The PDK used here is ASAP7 with modified .lib files: the timing, capacitance and power values were changed, while the .lef, .gds and wire RC files are unchanged. All results below are for the modified .lib, and differ from what the original PDK gives.

File: config.mk
export PLATFORM = asap7
export DESIGN_NAME = uart_rx_frame_writer
export DESIGN_NICKNAME = d
export VERILOG_FILES = /design/src/rtl/uart_rx_frame_writer_pkg.sv /design/src/rtl/uart_rx.sv /design/src/rtl/uart_rx_frame_writer.sv
export SDC_FILE = /design/constraint.sdc
export NUM_CORES = 1
export LEC_CHECK = 0
export BUFFER_PORTS_ARGS = -buffer_cell BUFx2_ASAP7_75t_R
export CAP_MARGIN = 20
export CORE_ASPECT_RATIO = 0.75
export CORE_MARGIN = 1
export CORE_UTILIZATION = 45
export CORNER = TC
export CTS_BUF_LIST = BUFx4_ASAP7_75t_R
export DETAILED_ROUTE_END_ITERATION = 6
export PLACE_DENSITY_LB_ADDON = 0.12
export RECOVER_POWER = 50
export SETUP_SLACK_MARGIN = 30.0
export SLEW_MARGIN = 25
export SYNTH_ARGS = -nofsm -noshare
export SYNTH_HDL_FRONTEND = slang
export SYNTH_SLANG_ARGS = --single-unit
export TC_NLDM_LIB_FILES = /design/modified/asap7sc7p5t_AO_RVT_TT_nldm_211120.lib /design/modified/asap7sc7p5t_INVBUF_RVT_TT_nldm_220122.lib /design/modified/asap7sc7p5t_OA_RVT_TT_nldm_211120.lib /design/modified/asap7sc7p5t_SIMPLE_RVT_TT_nldm_211120.lib /design/modified/asap7sc7p5t_SEQ_RVT_TT_nldm_220123.lib
File: constraint.sdc
# times in ps, capacitances in fF
create_clock -name clk -period 445 [get_ports clk]
set_clock_uncertainty 10 [all_clocks]
set_input_delay 22.25 -clock clk [delete_from_list [all_inputs] [get_ports clk]]
set_output_delay 22.25 -clock clk [all_outputs]
set_load 1 [all_outputs]
File: src/rtl/uart_rx_frame_writer_pkg.sv
// Shared constants for the host-link UART upload path: bit timing, RAM port widths and
// the controller state encoding (kept in step with the transmit-side controller).
package uart_rx_frame_writer_pkg;

  localparam int CLKS_PER_BIT = 434;
  localparam int ADDR_W       = 25;
  localparam int DATA_W       = 128;

  localparam logic [1:0] ST_IDLE  = 2'd0;
  localparam logic [1:0] ST_ARMED = 2'd1;
  localparam logic [1:0] ST_DONE  = 2'd2;

  localparam logic [2:0] RX_IDLE  = 3'd0;
  localparam logic [2:0] RX_START = 3'd1;
  localparam logic [2:0] RX_DATA  = 3'd2;
  localparam logic [2:0] RX_STOP  = 3'd3;
  localparam logic [2:0] RX_WAIT  = 3'd4;

endpackage

File: src/rtl/uart_rx.sv
// 8N1 UART byte receiver: 2-FF synchroniser, mid-bit sampling, glitch-rejecting start
// detection and stop-bit check.
module uart_rx
  import uart_rx_frame_writer_pkg::*;
#(
  parameter int CLKS = 434
) (
  input  logic       clk,
  input  logic       rst_n,
  input  logic       rx,
  output logic       byte_valid,
  output logic [7:0] byte_data,
  output logic       stop_err
);

  localparam int CNT_W = $clog2(CLKS + 1);
  localparam logic [CNT_W-1:0] HALF_M1 = CNT_W'(CLKS / 2 - 1);
  localparam logic [CNT_W-1:0] FULL_M1 = CNT_W'(CLKS - 1);

  logic             rx_s1, rx_s2, rx_q;
  logic [2:0]       st;
  logic [CNT_W-1:0] cnt;
  logic [2:0]       bit_idx;
  logic [7:0]       shreg;

  assign byte_data = shreg;

  always_ff @(posedge clk) begin
    if (!rst_n) begin
      rx_s1      <= 1'b1;
      rx_s2      <= 1'b1;
      rx_q       <= 1'b1;
      st         <= RX_IDLE;
      cnt        <= '0;
      bit_idx    <= '0;
      shreg      <= '0;
      byte_valid <= 1'b0;
      stop_err   <= 1'b0;
    end else begin
      rx_s1      <= rx;
      rx_s2      <= rx_s1;
      rx_q       <= rx_s2;
      byte_valid <= 1'b0;
      stop_err   <= 1'b0;
      cnt        <= cnt + CNT_W'(1);
      case (st)
        RX_IDLE: if (rx_q && !rx_s2) begin
          st  <= RX_START;
          cnt <= '0;
        end
        // a start bit that is high again at its midpoint was only a glitch
        RX_START: if (cnt == HALF_M1) begin
          cnt     <= '0;
          bit_idx <= '0;
          st      <= rx_s2 ? RX_IDLE : RX_DATA;
        end
        RX_DATA: if (cnt == FULL_M1) begin
          cnt     <= '0;
          shreg   <= {rx_s2, shreg[7:1]};
          bit_idx <= bit_idx + 3'd1;
          if (bit_idx == 3'd7) st <= RX_STOP;
        end
        RX_STOP: if (cnt == FULL_M1) begin
          cnt <= '0;
          if (rx_s2) begin
            byte_valid <= 1'b1;
            st         <= RX_IDLE;
          end else begin
            stop_err <= 1'b1;
            st       <= RX_WAIT;
          end
        end
        RX_WAIT: if (rx_s2) st <= RX_IDLE;
        default: st <= RX_IDLE;
      endcase
    end
  end

endmodule

File: src/rtl/uart_rx_frame_writer.sv
// Host-link upload: packs received UART bytes into 128-bit words (first byte in [7:0]) and
// writes one frame's worth of words to SDRAM through the shared req/busy port.
module uart_rx_frame_writer
  import uart_rx_frame_writer_pkg::*;
#(
  parameter int                CLKS_PER_BIT    = uart_rx_frame_writer_pkg::CLKS_PER_BIT,
  parameter logic [17:0]       WORDS_PER_FRAME = 18'h1C200,
  parameter logic [ADDR_W-1:0] BASE_ADDR       = 25'h0,
  parameter int                ADDR_STEP       = 4
) (
  input  logic              clk,
  input  logic              rst_n,
  input  logic              RX,
  input  logic              start,
  input  logic              ram_busy,
  output logic              wr_req,
  output logic [ADDR_W-1:0] wr_address,
  output logic [DATA_W-1:0] wr_data,
  output logic              done,
  output logic              frame_err,
  output logic              overrun,
  output logic              busy_led
);

  logic       byte_valid, stop_err;
  logic [7:0] byte_data;

  uart_rx #(.CLKS(CLKS_PER_BIT)) u_rx (
    .clk        (clk),
    .rst_n      (rst_n),
    .rx         (RX),
    .byte_valid (byte_valid),
    .byte_data  (byte_data),
    .stop_err   (stop_err)
  );

  logic [1:0]        state;
  logic              start_q;
  logic [3:0]        byte_idx;
  logic [DATA_W-9:0] asm_reg;
  logic              pend, adv;
  logic [17:0]       word_cnt;

  // wr_req is combinational so a busy RAM port is honoured in the very cycle it is seen
  assign wr_req   = (state == ST_ARMED) && pend && !ram_busy;
  assign done     = (state == ST_DONE);
  assign busy_led = (state == ST_IDLE);

  always_ff @(posedge clk) begin
    if (!rst_n) begin
      state      <= ST_IDLE;
      start_q    <= 1'b0;
      byte_idx   <= '0;
      asm_reg    <= '0;
      wr_data    <= '0;
      pend       <= 1'b0;
      adv        <= 1'b0;
      word_cnt   <= '0;
      wr_address <= BASE_ADDR;
      frame_err  <= 1'b0;
      overrun    <= 1'b0;
    end else begin
      start_q <= start;
      adv     <= wr_req;
      if (stop_err) frame_err <= 1'b1;
      case (state)
        ST_IDLE: if (start && !start_q) begin
          state      <= ST_ARMED;
          word_cnt   <= '0;
          byte_idx   <= '0;
          frame_err  <= 1'b0;
          overrun    <= 1'b0;
          pend       <= 1'b0;
          wr_address <= BASE_ADDR;
        end
        ST_ARMED: begin
          if (wr_req) pend <= 1'b0;
          if (byte_valid) begin
            byte_idx <= byte_idx + 4'd1;
            for (int i = 0; i < 15; i++)
              if (byte_idx == 4'(i)) asm_reg[8*i +: 8] <= byte_data;
            // a full word while the previous one is still unwritten is dropped
            if (byte_idx == 4'hF) begin
              if (pend) begin
                overrun <= 1'b1;
              end else begin
                wr_data <= {byte_data, asm_reg};
                pend    <= 1'b1;
              end
            end
          end
          if (adv) begin
            wr_address <= wr_address + ADDR_W'(ADDR_STEP);
            word_cnt   <= word_cnt + 18'd1;
          end
          if (word_cnt == WORDS_PER_FRAME) state <= ST_DONE;
        end
        ST_DONE: state <= ST_IDLE;
        default: state <= ST_IDLE;
      endcase
    end
  end

endmodule

File: asap7_excerpts/config.mk
# Some lines of asap7/config.mk
# A value set with ?= is a default, which the design's own settings replace.
export DONT_USE_CELLS          = *x1p*_ASAP7* *xp*_ASAP7*
export DONT_USE_CELLS          += SDF* ICG*
export IO_PLACER_H             ?= M4
export IO_PLACER_V             ?= M5
export PLACE_DENSITY ?= 0.60
export MIN_ROUTING_LAYER       ?= M2
export MIN_CLK_ROUTING_LAYER   ?= M4
export MAX_ROUTING_LAYER       ?= M7
File: asap7_excerpts/tech.lef
# Some lines of asap7/lef/asap7_tech_1x_201209.lef
LAYER M1
  TYPE ROUTING ;
  DIRECTION VERTICAL ;
  PITCH 0.036 ;
  WIDTH 0.018 ;
END M1
LAYER M2
  TYPE ROUTING ;
  DIRECTION HORIZONTAL ;
  WIDTH 0.018 ;
  PITCH 0.045 0.036 ;
END M2
LAYER M3
  TYPE ROUTING ;
  DIRECTION VERTICAL ;
  PITCH 0.036 ;
  WIDTH 0.018 ;
END M3
LAYER M4
  TYPE ROUTING ;
  DIRECTION HORIZONTAL ;
  PITCH 0.048 ;
  WIDTH 0.024 ;
END M4
LAYER M5
  TYPE ROUTING ;
  DIRECTION VERTICAL ;
  PITCH 0.048 ;
  WIDTH 0.024 ;
END M5
LAYER M6
  TYPE ROUTING ;
  DIRECTION HORIZONTAL ;
  PITCH 0.064 ;
  WIDTH 0.032 ;
END M6
LAYER M7
  TYPE ROUTING ;
  DIRECTION VERTICAL ;
  PITCH 0.064 ;
  WIDTH 0.032 ;
  TYPE ROUTING ;
  DIRECTION VERTICAL ;
END M7
# Some lines of asap7/lef/asap7sc7p5t_28_R_1x_220121a.lef
SITE asap7sc7p5t
  CLASS CORE ;
  SIZE 0.054 BY 0.270 ;
END asap7sc7p5t
File: asap7_excerpts/setRC.tcl
# Some lines of asap7/setRC.tcl
# Resistance in kohm and capacitance in fF, per um of wire. Final timing uses extracted values instead.
set_layer_rc -layer M2 -resistance 4.62311E-02 -capacitance 1.84542E-01
set_layer_rc -layer M3 -resistance 3.63251E-02 -capacitance 1.53955E-01
set_layer_rc -layer M4 -resistance 2.03083E-02 -capacitance 1.89434E-01
set_layer_rc -layer M5 -resistance 1.93005E-02 -capacitance 1.71593E-01
set_layer_rc -layer M6 -resistance 1.18619E-02 -capacitance 1.76146E-01
set_layer_rc -layer M7 -resistance 1.25311E-02 -capacitance 1.47030E-01
set_wire_rc -signal -resistance 3.23151E-02 -capacitance 1.73323E-01
set_wire_rc -clock -resistance 5.13971E-02 -capacitance 1.44549E-01
File: asap7_excerpts/modified/cells.lib
/* modified .lib: these are not the original PDK's values */
/* An excerpt, not the whole library; the values are the modified ones that the flow read. Cells:
   for some kinds of gate, the type with the most instances after synthesis of run 1. Some cells of
   the worst setup path after layout of run 1 are included. Some of that path's arcs have their
   delay table, with only the index points near the path's slews and loads. Where several tables fit
   an arc's edges, the slowest sets its delay; tables that set no delay on this path are left out.
   The other tables are samples, cut to their first index points. All files have the units and
   conditions of the first. Other cells, attributes and tables are omitted. */
/* /design/modified/asap7sc7p5t_AO_RVT_TT_nldm_211120.lib (modified) */
library (asap7sc7p5t_AO_RVT_TT_nldm_211120) {
  delay_model : table_lookup;
  capacitive_load_unit (1,ff);
  leakage_power_unit : "1pW";
  time_unit : "1ps";
  voltage_unit : "1V";
  nom_voltage : 0.7;
  lu_table_template (delay_template_7x7_x1) {
    variable_1 : input_net_transition;
    variable_2 : total_output_net_capacitance;
  }
  cell (AO21x1_ASAP7_75t_R) {
    area : 0.08748;
    leakage_power () {
      value : 95.8531;
    }
    pin (Y) {
      direction : output;
      function : "(A1 * A2) + (B)";
      timing () {
        related_pin : "A1";
        timing_sense : positive_unate;
        timing_type : combinational;
        cell_rise (delay_template_7x7_x1) {
          index_1 ("5, 10");
          index_2 ("0.72, 1.44");
          values ( \
            "10.602, 12.6828", \
            "11.3064, 13.3863" \
          );
        }
      }
    }
    pin (A1) {
      direction : input;
      capacitance : 0.44482;
    }
    pin (A2) {
      direction : input;
      capacitance : 0.456016;
    }
    pin (B) {
      direction : input;
      capacitance : 0.45659;
    }
  }
}
/* /design/modified/asap7sc7p5t_INVBUF_RVT_TT_nldm_220122.lib (modified) */
library (asap7sc7p5t_INVBUF_RVT_TT_nldm_211120) {
  lu_table_template (delay_template_7x7_x1) {
    variable_1 : input_net_transition;
    variable_2 : total_output_net_capacitance;
  }
  cell (BUFx2_ASAP7_75t_R) {
    area : 0.0729;
    leakage_power () {
      value : 139.155;
    }
    pin (Y) {
      direction : output;
      function : "A";
      timing () {
        related_pin : "A";
        timing_sense : positive_unate;
        timing_type : combinational;
        cell_fall (delay_template_7x7_x1) {
          index_1 ("5, 10, 20, 40, 80, 160, 320");
          index_2 ("1.44, 2.88, 5.76, 11.52, 23.04, 46.08, 92.16");
          values ( \
            "16.4374, 19.1508, 23.8346, 32.4482, 49.2114, 82.5967, 149.209", \
            "17.9373, 20.67, 25.3544, 33.9685, 50.7623, 84.1286, 150.762", \
            "21.2125, 23.869, 28.4938, 37.1986, 53.9842, 87.4134, 154.042", \
            "26.9415, 29.7452, 34.4481, 43.0968, 59.8077, 93.1536, 159.791", \
            "34.844, 37.8648, 42.8097, 51.5518, 68.4076, 101.748, 168.323", \
            "45.7841, 49.1323, 54.4354, 63.3984, 80.2348, 113.746, 180.272", \
            "60.3636, 64.2513, 70.134, 79.5745, 96.4537, 129.618, 196.094" \
          );
        }
      }
    }
    pin (A) {
      direction : input;
      capacitance : 0.443452;
    }
  }
  cell (BUFx3_ASAP7_75t_R) {
    area : 0.08748;
    pin (Y) {
      direction : output;
      function : "A";
      timing () {
        related_pin : "A";
        timing_sense : positive_unate;
        timing_type : combinational;
        cell_fall (delay_template_7x7_x1) {
          index_1 ("160, 320");
          index_2 ("23.04, 46.08");
          values ( \
            "67.5342, 89.8268", \
            "83.3792, 105.532" \
          );
        }
      }
    }
    pin (A) {
      direction : input;
      capacitance : 0.52256;
    }
  }
  cell (BUFx4_ASAP7_75t_R) {
    area : 0.10206;
    pin (Y) {
      direction : output;
      function : "A";
      timing () {
        related_pin : "A";
        timing_sense : positive_unate;
        timing_type : combinational;
        cell_fall (delay_template_7x7_x1) {
          index_1 ("5, 10");
          index_2 ("2.88, 5.76, 11.52");
          values ( \
            "23.3485, 26.5938, 31.879", \
            "24.8257, 28.0522, 33.3382" \
          );
        }
      }
    }
    pin (A) {
      direction : input;
      capacitance : 0.447163;
    }
  }
  cell (INVx1_ASAP7_75t_R) {
    area : 0.04374;
    leakage_power () {
      value : 46.0429;
    }
    pin (Y) {
      direction : output;
      function : "!A";
      timing () {
        related_pin : "A";
        timing_sense : negative_unate;
        timing_type : combinational;
        cell_rise (delay_template_7x7_x1) {
          index_1 ("5, 10, 20");
          index_2 ("0.72, 1.44, 2.88");
          values ( \
            "6.14736, 8.75871, 13.8622", \
            "7.74243, 10.3382, 15.4085", \
            "10.3179, 13.5891, 18.8365" \
          );
        }
      }
    }
    pin (A) {
      direction : input;
      capacitance : 0.557935;
    }
  }
}
/* /design/modified/asap7sc7p5t_OA_RVT_TT_nldm_211120.lib (modified) */
library (asap7sc7p5t_OA_RVT_TT_nldm_211120) {
  lu_table_template (delay_template_7x7_x1) {
    variable_1 : input_net_transition;
    variable_2 : total_output_net_capacitance;
  }
  power_lut_template (power_template_7x7_x1) {
    variable_1 : input_transition_time;
    variable_2 : total_output_net_capacitance;
  }
  cell (OA211x2_ASAP7_75t_R) {
    area : 0.11664;
    leakage_power () {
      value : 155.277;
    }
    pin (Y) {
      direction : output;
      function : "(A1 * B * C) + (A2 * B * C)";
      timing () {
        related_pin : "C";
        timing_sense : positive_unate;
        timing_type : combinational;
        when : "(A1 * A2 * B)";
        cell_fall (delay_template_7x7_x1) {
          index_1 ("80, 160, 320");
          index_2 ("1.44, 2.88, 5.76");
          values ( \
            "55.7594, 59.3563, 64.9773", \
            "75.2541, 79.2529, 85.4296", \
            "103.025, 107.783, 114.639" \
          );
        }
      }
      internal_power () {
        related_pin : "C";
        when : "(!A1 * A2 * B)";
        rise_power (power_template_7x7_x1) {
          index_1 ("5, 10");
          index_2 ("1.44, 2.88, 5.76");
          values ( \
            "0.280975, 0.290204, 0.301996", \
            "0.278032, 0.287469, 0.300071" \
          );
        }
      }
    }
    pin (A1) {
      direction : input;
      capacitance : 0.409997;
    }
    pin (A2) {
      direction : input;
      capacitance : 0.434203;
    }
    pin (B) {
      direction : input;
      capacitance : 0.330802;
    }
    pin (C) {
      direction : input;
      capacitance : 0.339741;
    }
  }
}
/* /design/modified/asap7sc7p5t_SIMPLE_RVT_TT_nldm_211120.lib (modified) */
library (asap7sc7p5t_SIMPLE_RVT_TT_nldm_211120) {
  lu_table_template (delay_template_7x7_x1) {
    variable_1 : input_net_transition;
    variable_2 : total_output_net_capacitance;
  }
  power_lut_template (power_template_7x7_x1) {
    variable_1 : input_transition_time;
    variable_2 : total_output_net_capacitance;
  }
  cell (AND2x2_ASAP7_75t_R) {
    area : 0.08748;
    leakage_power () {
      value : 134.807;
    }
    pin (Y) {
      direction : output;
      function : "(A * B)";
      timing () {
        related_pin : "A";
        timing_sense : positive_unate;
        timing_type : combinational;
        cell_rise (delay_template_7x7_x1) {
          index_1 ("5, 10, 20");
          index_2 ("1.44, 2.88");
          values ( \
            "18.8367, 22.3102", \
            "20.0109, 23.4739", \
            "22.2488, 25.7058" \
          );
        }
      }
    }
    pin (A) {
      direction : input;
      capacitance : 0.478493;
    }
    pin (B) {
      direction : input;
      capacitance : 0.521059;
    }
  }
  cell (NAND2x1_ASAP7_75t_R) {
    area : 0.08748;
    leakage_power () {
      value : 125.905;
    }
    pin (Y) {
      direction : output;
      function : "(!A) + (!B)";
      timing () {
        related_pin : "A";
        timing_sense : negative_unate;
        timing_type : combinational;
        cell_rise (delay_template_7x7_x1) {
          index_1 ("5, 10, 20");
          index_2 ("0.72, 1.44, 2.88");
          values ( \
            "10.7922, 13.875, 19.8877", \
            "12.5762, 15.7602, 21.7528", \
            "16.3807, 19.5047, 25.5716" \
          );
        }
      }
      internal_power () {
        related_pin : "B";
        rise_power (power_template_7x7_x1) {
          index_1 ("5, 10, 20");
          index_2 ("0.72, 1.44");
          values ( \
            "0.321866, 0.334669", \
            "0.309203, 0.319235", \
            "0.296677, 0.30431" \
          );
        }
      }
    }
    pin (A) {
      direction : input;
      capacitance : 0.930772;
    }
    pin (B) {
      direction : input;
      capacitance : 0.930911;
    }
  }
  cell (NOR2x1_ASAP7_75t_R) {
    area : 0.08748;
    leakage_power () {
      value : 97.6547;
    }
    pin (Y) {
      direction : output;
      function : "(!A * !B)";
      timing () {
        related_pin : "A";
        timing_sense : negative_unate;
        timing_type : combinational;
        cell_rise (delay_template_7x7_x1) {
          index_1 ("5, 10");
          index_2 ("0.72, 1.44");
          values ( \
            "7.02708, 9.15136", \
            "8.16553, 10.3066" \
          );
        }
      }
    }
    pin (A) {
      direction : input;
      capacitance : 0.941278;
    }
    pin (B) {
      direction : input;
      capacitance : 0.956149;
    }
  }
  cell (OR3x1_ASAP7_75t_R) {
    area : 0.08748;
    leakage_power () {
      value : 136.325;
    }
    pin (Y) {
      direction : output;
      function : "(A) + (B) + (C)";
      timing () {
        related_pin : "A";
        timing_sense : positive_unate;
        timing_type : combinational;
        cell_rise (delay_template_7x7_x1) {
          index_1 ("5, 10, 20");
          index_2 ("0.72, 1.44, 2.88");
          values ( \
            "13.3047, 16.365, 22.1807", \
            "14.9804, 18.0349, 23.8598", \
            "17.8554, 20.9173, 26.7486" \
          );
        }
      }
    }
    pin (A) {
      direction : input;
      capacitance : 0.396311;
    }
    pin (B) {
      direction : input;
      capacitance : 0.370552;
    }
    pin (C) {
      direction : input;
      capacitance : 0.370743;
    }
  }
  cell (TIELOx1_ASAP7_75t_R) {
    area : 0.04374;
    leakage_power () {
      value : 1.77148;
    }
    pin (L) {
      direction : output;
      function : "0";
    }
  }
  cell (XNOR2x2_ASAP7_75t_R) {
    area : 0.16038;
    leakage_power () {
      value : 395.017;
    }
    pin (Y) {
      direction : output;
      function : "(A * B) + (!A * !B)";
      timing () {
        related_pin : "A";
        timing_sense : positive_unate;
        timing_type : combinational;
        when : "B";
        cell_rise (delay_template_7x7_x1) {
          index_1 ("5, 10, 20");
          index_2 ("1.44, 2.88, 5.76");
          values ( \
            "18.3222, 21.4143, 26.7245", \
            "19.2882, 22.3799, 27.6912", \
            "21.1692, 24.2507, 29.5421" \
          );
        }
      }
    }
    pin (A) {
      direction : input;
      capacitance : 0.865663;
    }
    pin (B) {
      direction : input;
      capacitance : 0.83691;
    }
  }
}
/* /design/modified/asap7sc7p5t_SEQ_RVT_TT_nldm_220123.lib (modified) */
library (asap7sc7p5t_SEQ_RVT_TT_nldm_220123) {
  lu_table_template (delay_template_7x7) {
    variable_1 : input_net_transition;
    variable_2 : total_output_net_capacitance;
  }
  power_lut_template (passive_power_template_7x1) {
    variable_1 : input_transition_time;
  }
  cell (DFFHQNx1_ASAP7_75t_R) {
    area : 0.2916;
    leakage_power () {
      value : 300.955;
    }
    pin (QN) {
      direction : output;
      function : "IQN";
      timing () {
        related_pin : "CLK";
        timing_sense : non_unate;
        timing_type : rising_edge;
        cell_rise (delay_template_7x7) {
          index_1 ("5, 10, 20");
          index_2 ("0.72, 1.44");
          values ( \
            "31.4134, 34.6782", \
            "32.5696, 35.8381", \
            "34.7526, 38.0221" \
          );
        }
      }
    }
    pin (CLK) {
      direction : input;
      capacitance : 0.43201;
      internal_power () {
        when : "(!D * !QN)";
        fall_power (passive_power_template_7x1) {
          index_1 ("5, 10");
          values ( \
            "0.757465, 0.752935" \
          );
        }
      }
    }
    pin (D) {
      direction : input;
      capacitance : 0.508528;
    }
    ff (IQN,IQNN) {
      clocked_on : "CLK";
      next_state : "!D";
    }
  }
}
Results with the modified .lib:
# Use of the excerpt's cells after synthesis of run 1
# lib_cell n area_um2
set synth_cell_usage {}
lappend synth_cell_usage {DFFHQNx1 328 95.645}
lappend synth_cell_usage {INVx1 309 13.516}
lappend synth_cell_usage {OA211x2 262 30.560}
lappend synth_cell_usage {BUFx2 218 15.892}
lappend synth_cell_usage {NAND2x1 195 17.059}
lappend synth_cell_usage {OR3x1 108 9.448}
lappend synth_cell_usage {BUFx3 39 3.412}
lappend synth_cell_usage {AND2x2 38 3.324}
lappend synth_cell_usage {AO21x1 19 1.662}
lappend synth_cell_usage {XNOR2x2 15 2.406}
lappend synth_cell_usage {NOR2x1 14 1.225}
lappend synth_cell_usage {TIELOx1 1 0.044}
lappend synth_cell_usage {{types not in the excerpt (19)} 267 34.438}
lappend synth_cell_usage {{all cells} 1813 228.629}

# Worst setup path after layout of run 1, arc by arc
# Loads are pin plus wire capacitance. Wire resistance can move a delay away from a plain table lookup.
dict set report layout_path_start {
  kind {input to register}
  input_arrival_ps 22.2
}
# lib_cell pins edges wire_delay_in_ps input_slew_ps fanout load_cap_fF arc_delay_ps out_arrival_ps
set layout_path_arcs {}
lappend layout_path_arcs {BUFx2 A->Y fall->fall 0.0 0.1 1 0.52 13.2 35.5}
lappend layout_path_arcs {BUFx4 A->Y fall->fall 0.0 5.9 2 1.01 21.5 57.1}
lappend layout_path_arcs {BUFx2 A->Y fall->fall 0.1 8.9 99 50.74 66.9 124.0}
lappend layout_path_arcs {BUFx2 A->Y fall->fall 14.0 186.7 6 4.02 53.3 191.3}
lappend layout_path_arcs {BUFx2 A->Y fall->fall 1.3 22.5 90 48.26 66.2 258.9}
lappend layout_path_arcs {BUFx3 A->Y fall->fall 15.2 179.0 82 40.46 64.5 338.6}
lappend layout_path_arcs {OA211x2 C->Y fall->fall 43.1 160.2 1 0.57 72.9 454.6}
dict set report layout_path_end {
  t_arrival_ps 454.7
  required_time_ps 511.6
  setup_slack_ps 56.9
}

Results with the modified .lib:
==> results of run 1 <==
==> worst min-delay path: stages <==
cell and delay (ps):
BUFx2 13, BUFx4 21, BUFx2 16, INVx1 26
AOI21x1 9
==> power by group through the flow <==
stage	sequential (W)	clock [W]	combinational (W)
floorplan	0.00121	0	0.0000941
global placement	0.00121	0	0.0000938
detailed placement	0.00121	0	0.0000934
CTS	0.00118	0.000749	0.0000956
global route	0.00118	0.000785	0.000101
finish	0.00118	0.000738	0.0000960
==> metal layers <==
| metal | vias to the layer above | wire [um] |
|---|---|---|
| M5 | 0 | 157 |
| M6 | 0 | 0 |
| M3 | 635 | 1770 |
| M4 | 191 | 321 |
| M7 | - | 0 |
| M1 | 5402 | - |
| M2 | 7192 | 1920 |
==> cells in the final DEF (no fill, tap or decap), drive strengths merged <==
master	netlist	layout
OR5	14	14
AOI211	1	1
NAND2	195	195
OAI21	13	13
AOI22	1	1
DFFHQN	328	328
AND2	38	38
XNOR2	15	15
NAND3	1	1
AND4	10	10
AO211	1	1
INV	310	319
AND5	5	5
AND3	33	33
OR4	23	23
OR2	17	17
OA21	17	17
OR3	108	108
TIELO	1	2
BUF	373	276
OA211	262	262
XOR2	7	7
OA31	2	2
AO21	19	19
NOR2	14	14
AO32	2	2
AOI21	3	3
==> cell type report <==
type | count | area (um^2)
clock buffers | 91 | 9.29
clock inverters | 9 | 0.554
fillers | 2667 | 285
inverters | 310 | 13.6
multi-input cells | 801 | 81.8
flip-flops and latches | 328 | 95.6
well taps | 181 | 5.28
tie cells | 2 | 0.0875
repair buffers | 185 | 13.8
==> through the flow <==
| stage | setup slack (ps) | hold slack [ps] | util | power [W] | std cells |
|---|---|---|---|---|---|
| after floorplan | 170 | 19.1 | - | 0.00130 | 1814 |
| after global placement | 126 | 19.8 | 0.414 | 0.00131 | 1792 |
| after global routing | 45.2 | 1.01 | 0.436 | 0.00206 | 1907 |
| after detailed placement | 120 | 19.8 | 0.414 | 0.00131 | 1792 |
| after CTS | 121 | 3.41 | 0.436 | 0.00202 | 1905 |
| final | 56.9 | 5.42 | 0.436 | 0.00201 | 1907 |
==> cells in the mapped netlist, drive strengths merged <==
| library cell | n | area [um^2] |
|---|---|---|
| AO32 | 2 | 0.233 |
| AND5 | 5 | 0.583 |
| AO211 | 1 | 0.233 |
| OA211 | 262 | 30.6 |
| NAND3 | 1 | 0.160 |
| OA31 | 2 | 0.437 |
| TIELO | 1 | 0.0437 |
| BUF | 373 | 37.6 |
| OR4 | 23 | 2.35 |
| AO21 | 19 | 1.66 |
| AOI21 | 3 | 0.350 |
| DFFHQN | 328 | 95.6 |
| AND3 | 33 | 2.89 |
| XNOR2 | 15 | 2.41 |
| AND2 | 38 | 3.32 |
| AND4 | 10 | 1.02 |
| INV | 310 | 13.6 |
| XOR2 | 7 | 1.12 |
| NOR2 | 14 | 1.22 |
| AOI22 | 1 | 0.146 |
| OAI21 | 13 | 1.52 |
| OR2 | 17 | 1.49 |
| OR3 | 108 | 9.45 |
| AOI211 | 1 | 0.175 |
| OR5 | 14 | 1.63 |
| OA21 | 17 | 1.74 |
| NAND2 | 195 | 17.1 |
==> cell families (layout without fill, tap and decap cells) <==
group	Yosys count	count (layout)
AO/OA/AOI/OAI	321	321
XOR/XNOR	22	22
buffers and inverters	683	595
AND/OR/NAND/NOR	458	458
other	1	2
flip-flops	328	328
==> worst max-delay path by stage <==
| stage | startpoint | to | slack [ps] |
|---|---|---|---|
| after floorplan | byte_idx[2] | wr_data[10] | 170 |
| after CTS | byte_idx[2] | wr_data[48] | 121 |
| after global placement | byte_idx[2] | wr_data[43] | 126 |
| after detailed placement | byte_idx[2] | wr_data[48] | 120 |
| final | rst_n | wr_data[104] | 57 |
| after global routing | rst_n | wr_data[63] | 45 |
==> results.tsv, run 1 <==
stage	metric	value	unit
setup_path	worstPathCellList	BUFx2, BUFx4, BUFx2, BUFx2, BUFx2, BUFx3, OA211x2	
synth	synth_cell_type_count	31	
setup_path	crit_path_max_incr_delay	73	ps
timing	hold_viol_final	0	
global_route	overflow	0	
setup_path	crit_path_end_kind	register	
routing	ant_nets	0	
global_route	grt_pass1_vias	12000	
setup_path	path_common_cell	BUFx2	
clock_tree	clock_sinks	328	
layout	largest_reg_flops	128	
floorplanning	fp.dieH	21.5	um
clock_tree	cts.path.max_buffers	3	
worst_hold_path	hp-class	input pin to register	
synth	synthXorXnorAreaFrac	0.0154	
synth	synth_seq_cells	328	
global_route	grtUsagem2	0.209	
layout	area_growth	-3.79	%
place	gp_congestion	0.549	
clock_tree	holdBufCountCts	13	
global_route	grt_usage	0.0815	
worst_hold_path	min_path_cells	5	
pwr	power_density	9160	nW/um^2
timing	fin_crit	388	ps
pwr	intPower	0.00167	W
routing	vias	13400	
setup_path	r2r_slack	85	ps
routing	first_pass_iters	4	
clock_tree	post-cts-setup-buffer-count	0	
clock_tree	cts_buffers	66	
clock_tree	cts_tree	built	
synth	yosys.area_share.simple	0.180	
setup_path	crit_type	input pin to register	
setup_path	cp_data_required_time	512	ps
place	placed_cell_area	209	um^2
global_route	busiest_layer	M2	
pwr	seqPwrFrac	0.586	
pwr	pwr-share-comb	0.048	
setup_path	crit_arrival	455	ps
global_route	use_m3	0.140	
timing	worstMarginPinSlew	258	ps
floorplanning	io_pins	163	
floorplanning	dieWidth	28.0	um
setup_path	r2r-start	byte_idx[2]	
setup_path	r2r_end	wr_data[51]	
setup_path	path_max_fanout	99	
clock_tree	cts_resized	0	
routing	viasPerCell	7.04	
synth	ys_warn_count	1	
clock_tree	clk_latency	84	ps
pwr	ir_worst_vdd	0.00208	V
clock_tree	clkTransAtPathRegs	15	ps
synth	ys_seq_area_frac	0.418	
floorplanning	core_area	505	um^2
global_route	grt_start_max_net_pins	177	
setup_path	reg2reg_depth	7	
pwr	p_clk_frac	0.367	
timing	post-route-period-util	0.872	
synth	synth_comb_area_leader	buffers and inverters	
run	maxCapViolCount	0	
routing	post_drt_wl_per_cell	2.18	um
pwr	p_sw_frac	0.172	
synth	synth_compound_area_frac	0.162	
routing	drt_iter0_drc	409	
routing	drc	0	
timing	setup_viol	0	
layout	drive_above_1_share	0.374	
layout	fin_nets	1699	
setup_path	crit_slowest_cell	OA211x2	
timing	fin_tns_setup	0	ps
place	dp_hpwl	2590	um
global_route	m4_usage	0.0299	
pwr	p_switching	0.000346	W
routing	wirelength	4160	um
setup_path	path_depth	7	
synth	syn_avg_cell_area	0.126	um^2
setup_path	critPathLaunchType	input pin	
setup_path	cp_num_buf_inv	6	
timing	max_freq	2580	MHz
synth	synth_area	229	um^2
clock_tree	root_buffer	BUFx4	
worst_hold_path	worst_hold_startpoint	rst_n	
setup_path	critPathTopFamily	buffers and inverters	
layout	stdcell_area	220	um^2
floorplanning	start_util	0.453	
timing	finalMaxSlewViolations	0	
floorplanning	rows	72	
timing	relSlewSlack	0.195	
timing	rsz0062_at_grt	no	
synth	synth_cells	1813	
layout	antennaDiodeCount	0	
floorplanning	die_area	603	um^2
global_route	grt_pass1_wl	6350	um
clock_tree	h-tree-depth	3	
worst_hold_path	whs_endpoint	word_cnt[1]	
place	portBuffers	160	
pwr	leakagePower	255	nW
run_status	outcome	finished clean	
synth	synthAdderAreaFrac	0	
Power figures use the tool's default switching activity.
==> inputs of run 2 (changes only) <==
- CTS_BUF_LIST: BUFx4_ASAP7_75t_R -> BUFx16f_ASAP7_75t_R
Results with the modified .lib:
==> results.tsv, run 2 (synthesis gave the netlist of run 1 again) <==
stage	metric	value	unit	change
pwr	pwr-share-comb	0.048		about the same
layout	final_cell_mix	328 x DFFHQNx1, 314 x INVx1, 262 x OA211x2, 195 x NAND2x1, 171 x BUFx2		was 328 x DFFHQNx1, 309 x INVx1, 262 x OA211x2, 195 x NAND2x1, 177 x BUFx2
timing	setup_viol	0		unchanged
routing	wirelength	4070	um	was 4160 um
setup_path	crit_arrival	425	ps	was 455 ps
place	dp_hpwl	2590	um	unchanged
floorplanning	rows	72		unchanged
pwr	leakagePower	256	nW	was 255 nW
pwr	p_switching	0.000350	W	was 0.000346 W
global_route	grt_pass1_wl	6210	um	was 6350 um
clock_tree	cts_buffers	21		was 66
global_route	grt_pass1_vias	11600		was 12000
setup_path	worstPathCellList	BUFx2, BUFx4, BUFx2, BUFx2, BUFx2, BUFx16f, OA211x2		was BUFx2, BUFx4, BUFx2, BUFx2, BUFx2, BUFx3, OA211x2
routing	drt_iter0_drc	482		was 409
floorplanning	start_util	0.453		unchanged
run_status	outcome	finished clean		unchanged
timing	relSlewSlack	0.212		was 0.195
floorplanning	dieWidth	28.0	um	unchanged
setup_path	crit_path_max_incr_delay	67	ps	was 73 ps
pwr	ir_worst_vdd	0.00357	V	was 0.00208 V
timing	whs	6.84	ps	was 5.42 ps
timing	finalMaxSlewViolations	0		unchanged
layout	multiInputGateArea	81.8	um^2	unchanged
routing	ant_nets	0		unchanged
timing	fin_tns_setup	0	ps	unchanged
timing	fin_crit	380	ps	was 388 ps
run	maxCapViolCount	0		unchanged
pwr	power_density	9100	nW/um^2	was 9160 nW/um^2
clock_tree	cts.path.max_buffers	3		unchanged
global_route	grt_start_max_net_pins	177		unchanged
setup_path	critPathTopFamily	buffers and inverters		unchanged
setup_path	cp_data_required_time	489	ps	was 512 ps
clock_tree	h-tree-depth	1		was 3
clock_tree	clock_sinks	328		unchanged
clock_tree	post-cts-setup-buffer-count	0		unchanged
global_route	grt_usage	0.0782		was 0.0815
clock_tree	clkTransAtPathRegs	13	ps	was 15 ps
timing	hold_viol_final	0		unchanged
floorplanning	fp.dieH	21.5	um	unchanged
timing	rsz0062_at_grt	no		unchanged
layout	fill_cells	2591		was 2667
layout	area_growth	-4.54	%	was -3.79%
place	portBuffers	160		unchanged
setup_path	path_max_fanout	99		unchanged
layout	final_common_cell	DFFHQNx1		unchanged
layout	final_core_util	0.432		was 0.436
clock_tree	cts_resized	0		unchanged
setup_path	cp_num_buf_inv	6		unchanged
layout	antennaDiodeCount	0		unchanged
floorplanning	io_pins	163		unchanged
place	gp_congestion	0.549		unchanged
floorplanning	die_area	603	um^2	unchanged
floorplanning	core_area	505	um^2	unchanged
routing	wl_m3	1750	um	was 1770 um
setup_path	crit_type	input pin to register		unchanged
layout	seq_area	95.6	um^2	unchanged
routing	post_drt_wl_per_cell	2.21	um	was 2.18 um
routing	wl_m4	242	um	was 321 um
setup_path	r2r_slack	88	ps	was 85 ps
setup_path	path_common_cell	BUFx2		unchanged
setup_path	crit_path_end_kind	register		unchanged
global_route	overflow	0		unchanged
pwr	seqPwrFrac	0.595		was 0.586
setup_path	crit_slowest_cell	BUFx2		was OA211x2
routing	vias	13000		was 13400
timing	worstMarginPinSlew	252	ps	was 258 ps
worst_hold_path	hp-class	input pin to register		unchanged
clock_tree	cts_tree	built		unchanged
place	dp_slack	120	ps	unchanged
routing	wl_m2	1940	um	was 1920 um
routing	first_pass_iters	6		was 4
setup_path	critPathLaunchType	input pin		unchanged
pwr	intPower	0.00163	W	was 0.00167 W
routing	top_layer	M5		unchanged
clock_tree	root_buffer	BUFx16f		was BUFx4
routing	viasPerCell	7.05		was 7.04
routing	drc	0		unchanged
layout	drive_above_1_share	0.345		was 0.374
layout	fin_nets	1648		was 1699
clock_tree	clk_latency	64	ps	was 84 ps
pwr	p_sw_frac	0.177		was 0.172
pwr	p_clk_frac	0.356		was 0.367
timing	timing.final.ws_setup	64.7	ps	was 56.9 ps
timing	max_freq	2630	MHz	was 2580 MHz
layout	largest_reg_flops	128		unchanged
timing	post-route-period-util	0.855		was 0.872
## run 2: cell types whose count changed in the layout (fill, tap and decap cells not counted), sizes merged
cell / delta
INV: +6
BUF: -76
CKINVDC: +2
## run 2: area by class of cell
| type | count | share of cell area |
|---|---|---|
| clock buffers | 21 | 0.0309 |
| clock inverters | 17 | 0.00735 |
| inverters | 310 | 0.0621 |
| multi-input cells | 801 | 0.375 |
| flip-flops and latches | 328 | 0.438 |
| well taps | 181 | 0.0242 |
| tie cells | 2 | 0.000401 |
| repair buffers | 179 | 0.0623 |
## run 2: final timing paths
check | cells past startpoint | to | startpoint
worst max register to register | 7 | wr_data[51] | byte_idx[2]
worst max-delay path | 7 | wr_data[49] | rst_n
worst min register to register | 1 | frame_err | u_rx.stop_err
worst min-delay path | 4 | start_q | start
## run 2: stage by stage
| step | power, W | cells | cell area [um^2] |
|---|---|---|---|
| floorplan | 0.00130 | 1814 | 229 |
| global placement | 0.00131 | 1792 | 209 |
| detailed placement | 0.00131 | 1792 | 209 |
| CTS | 0.00200 | 1836 | 218 |
| global route | 0.00202 | 1839 | 218 |
| finish | 0.00199 | 1839 | 218 |
## run 2: layer usage
layer,up-vias,GRT usage
M7,-,0
M6,0,0
M5,0,0.0161
M4,139,0.0194
M3,496,0.140
M2,7056,0.208
M1,5283,-
## run 2: worst reg2reg max path, stage delays in order (launching register included)
cell and delay, ps:
DFFHQNx1 45, OR2x2 45, OR4x1 45, OR3x1 42, BUFx2 48, BUFx6f 56
NAND2x1 31, OA211x2 25
## run 2: repair_timing
action,CTS,global route
setup endpoints to repair,0,0
endpoints found under the hold margin,3,1
hold buffers,6,1
## run 2: power groups by stage
| stage | clock network [W] | logic [W] | registers [W] |
|---|---|---|---|
| floorplan | 0 | 0.0000941 | 0.00121 |
| global route | 0.000745 | 0.000100 | 0.00118 |
| CTS | 0.000718 | 0.0000945 | 0.00118 |
| finish | 0.000708 | 0.0000957 | 0.00118 |
| global placement | 0 | 0.0000938 | 0.00121 |
| detailed placement | 0 | 0.0000934 | 0.00121 |
==> inputs of run 3 (changes only) <==
- RECOVER_POWER: 50 -> 25
Results with the modified .lib:
==> results.tsv, run 3 (synthesis gave the netlist of run 1 again) <==
stage	metric	value	unit	change
run_status	outcome	finished clean		unchanged
timing	hold_viol_final	0		unchanged
floorplanning	io_pins	163		unchanged
routing	wl_m3	1750	um	unchanged
global_route	grt_pass1_vias	11600		unchanged
run	maxCapViolCount	0		unchanged
floorplanning	fp.dieH	21.5	um	unchanged
layout	antennaDiodeCount	0		unchanged
pwr	intPower	0.00164	W	was 0.00163 W
layout	final_common_cell	DFFHQNx1		unchanged
setup_path	r2r-start	byte_idx[2]		unchanged
routing	ant_nets	0		unchanged
setup_path	reg2reg_depth	6		was 7
timing	fin_tns_setup	0	ps	unchanged
pwr	leakagePower	256	nW	about the same
layout	fin_nets	1648		unchanged
layout	fill_cells	2585		was 2591
routing	drt_iter0_drc	482		unchanged
setup_path	critPathLaunchType	register		was input pin
timing	relSlewSlack	0.210		was 0.212
place	gp_congestion	0.549		unchanged
routing	drc	0		unchanged
timing	rsz0062_at_grt	no		unchanged
layout	seq_area	95.6	um^2	unchanged
clock_tree	clk_latency	64	ps	about the same
timing	max_freq	2840	MHz	was 2630 MHz
setup_path	crit_path_end_kind	register		unchanged
pwr	power_density	9090	nW/um^2	was 9100 nW/um^2
floorplanning	rows	72		unchanged
routing	wirelength	4070	um	unchanged
worst_hold_path	worst_hold_startpoint	start		unchanged
floorplanning	dieWidth	28.0	um	unchanged
place	portBuffers	160		unchanged
floorplanning	die_area	603	um^2	unchanged
setup_path	crit_type	register to register		was input pin to register
routing	viasPerCell	7.06		was 7.05
timing	finalMaxSlewViolations	0		unchanged
clock_tree	cts.path.max_buffers	3		unchanged
routing	wl_m4	240	um	was 242 um
clock_tree	cts_buffers	21		unchanged
floorplanning	start_util	0.453		unchanged
pwr	p_sw_frac	0.176		was 0.177
layout	area_growth	-4.39	%	was -4.54%
clock_tree	h-tree-depth	1		unchanged
pwr	ir_worst_vdd	0.00357	V	about the same
layout	multiInputGateArea	81.8	um^2	unchanged
timing	timing.final.ws_setup	92.6	ps	was 64.7 ps
routing	vias	13000		about the same
worst_hold_path	whs_endpoint	start_q		unchanged
routing	first_pass_iters	6		unchanged
clock_tree	cts_resized	0		unchanged
setup_path	crit_arrival	395	ps	was 425 ps
clock_tree	clkTransAtPathRegs	15	ps	was 13 ps
layout	final_cell_mix	328 x DFFHQNx1, 313 x INVx1, 262 x OA211x2, 195 x NAND2x1, 168 x BUFx2		was 328 x DFFHQNx1, 314 x INVx1, 262 x OA211x2, 195 x NAND2x1, 171 x BUFx2
pwr	p_clk_frac	0.356		about the same
place	dp_slack	120	ps	unchanged
pwr	p_switching	0.000350	W	about the same
worst_hold_path	hp-class	input pin to register		unchanged
global_route	grt_usage	0.0782		unchanged
timing	setup_viol	0		unchanged
clock_tree	clock_sinks	328		unchanged
clock_tree	root_buffer	BUFx16f		unchanged
layout	drive_above_1_share	0.346		was 0.345
routing	post_drt_wl_per_cell	2.21	um	unchanged
layout	largest_reg_flops	128		unchanged
global_route	grt_start_max_net_pins	177		unchanged
routing	wl_m2	1940	um	about the same
floorplanning	core_area	505	um^2	unchanged
global_route	grt_pass1_wl	6210	um	unchanged
timing	post-route-period-util	0.792		was 0.855
timing	fin_crit	352	ps	was 380 ps
clock_tree	cts_tree	built		unchanged
setup_path	r2r_end	wr_data[45]		was wr_data[51]
pwr	pwr-share-comb	0.049		was 0.048
pwr	seqPwrFrac	0.595		about the same
worst_hold_path	min_path_cells	4		unchanged
layout	final_core_util	0.433		was 0.432
setup_path	cp_data_required_time	488	ps	was 489 ps
setup_path	r2r_slack	93	ps	was 88 ps
timing	worstMarginPinSlew	253	ps	was 252 ps
setup_path	path_max_fanout	86		was 99
global_route	overflow	0		unchanged
place	dp_hpwl	2590	um	unchanged
[run 3: how the worst max path moves through the flow]
| stage | from | endpoint | slack (ps) | depth (start not counted) |
|---|---|---|---|---|
| global placement | byte_idx[2] | wr_data[43] | 126 | 7 |
| detailed placement | byte_idx[2] | wr_data[48] | 120 | 7 |
| finish | byte_idx[2] | wr_data[45] | 93 | 6 |
| global route | byte_idx[2] | wr_data[45] | 87 | 6 |
| CTS | byte_idx[2] | wr_data[48] | 122 | 7 |
| floorplan | byte_idx[2] | wr_data[10] | 170 | 10 |
[run 3: repair_timing]
action / in CTS / in global routing
hold endpoints to repair: 3 / 1
setup endpoints to repair: 0 / 0
hold buffers: 6 / 1
setup buffers: 0 / 0
[run 3: stage by stage]
stage	power [W]	area (um^2)	std cells	hold slack [ps]
final	0.00199	219	1839	6.83
after global placement	0.00131	209	1792	19.8
after CTS	0.00200	218	1836	0.273
after global routing	0.00202	219	1839	2.53
after floorplan	0.00130	229	1814	19.1
after detailed placement	0.00131	209	1792	19.8
[run 3: critical path, stage by stage (launching register included)]
cell and delay, ps:
DFFHQNx1 45, OR2x2 45, OR4x1 45, OR3x1 44
BUFx6f 31, NAND2x1 34, OA211x2 28
[run 3: power by group through the flow]
stage / sequential [W] / clock, W / combinational (W)
floorplan: 0.00121 / 0 / 0.0000941
global placement: 0.00121 / 0 / 0.0000938
detailed placement: 0.00121 / 0 / 0.0000934
CTS: 0.00118 / 0.000718 / 0.0000945
global route: 0.00118 / 0.000745 / 0.000101
finish: 0.00118 / 0.000708 / 0.0000966
[run 3: layer usage]
metal  share of wire  track usage
M5             0.033       0.0161
M6                 0            0
M3              0.43        0.140
M7                 0            0
M2              0.48        0.208
M4             0.059       0.0194
[run 3: area by class of cell]
| class | instances | area share |
|---|---|---|
| Multi-Input combinational cell | 801 | 0.374 |
| Inverter | 310 | 0.0621 |
| Clock buffer | 21 | 0.0308 |
| Tie cell | 2 | 0.000400 |
| Tap cell | 181 | 0.0241 |
| Clock inverter | 17 | 0.00734 |
| Sequential cell | 328 | 0.438 |
| Timing Repair Buffer | 179 | 0.0637 |
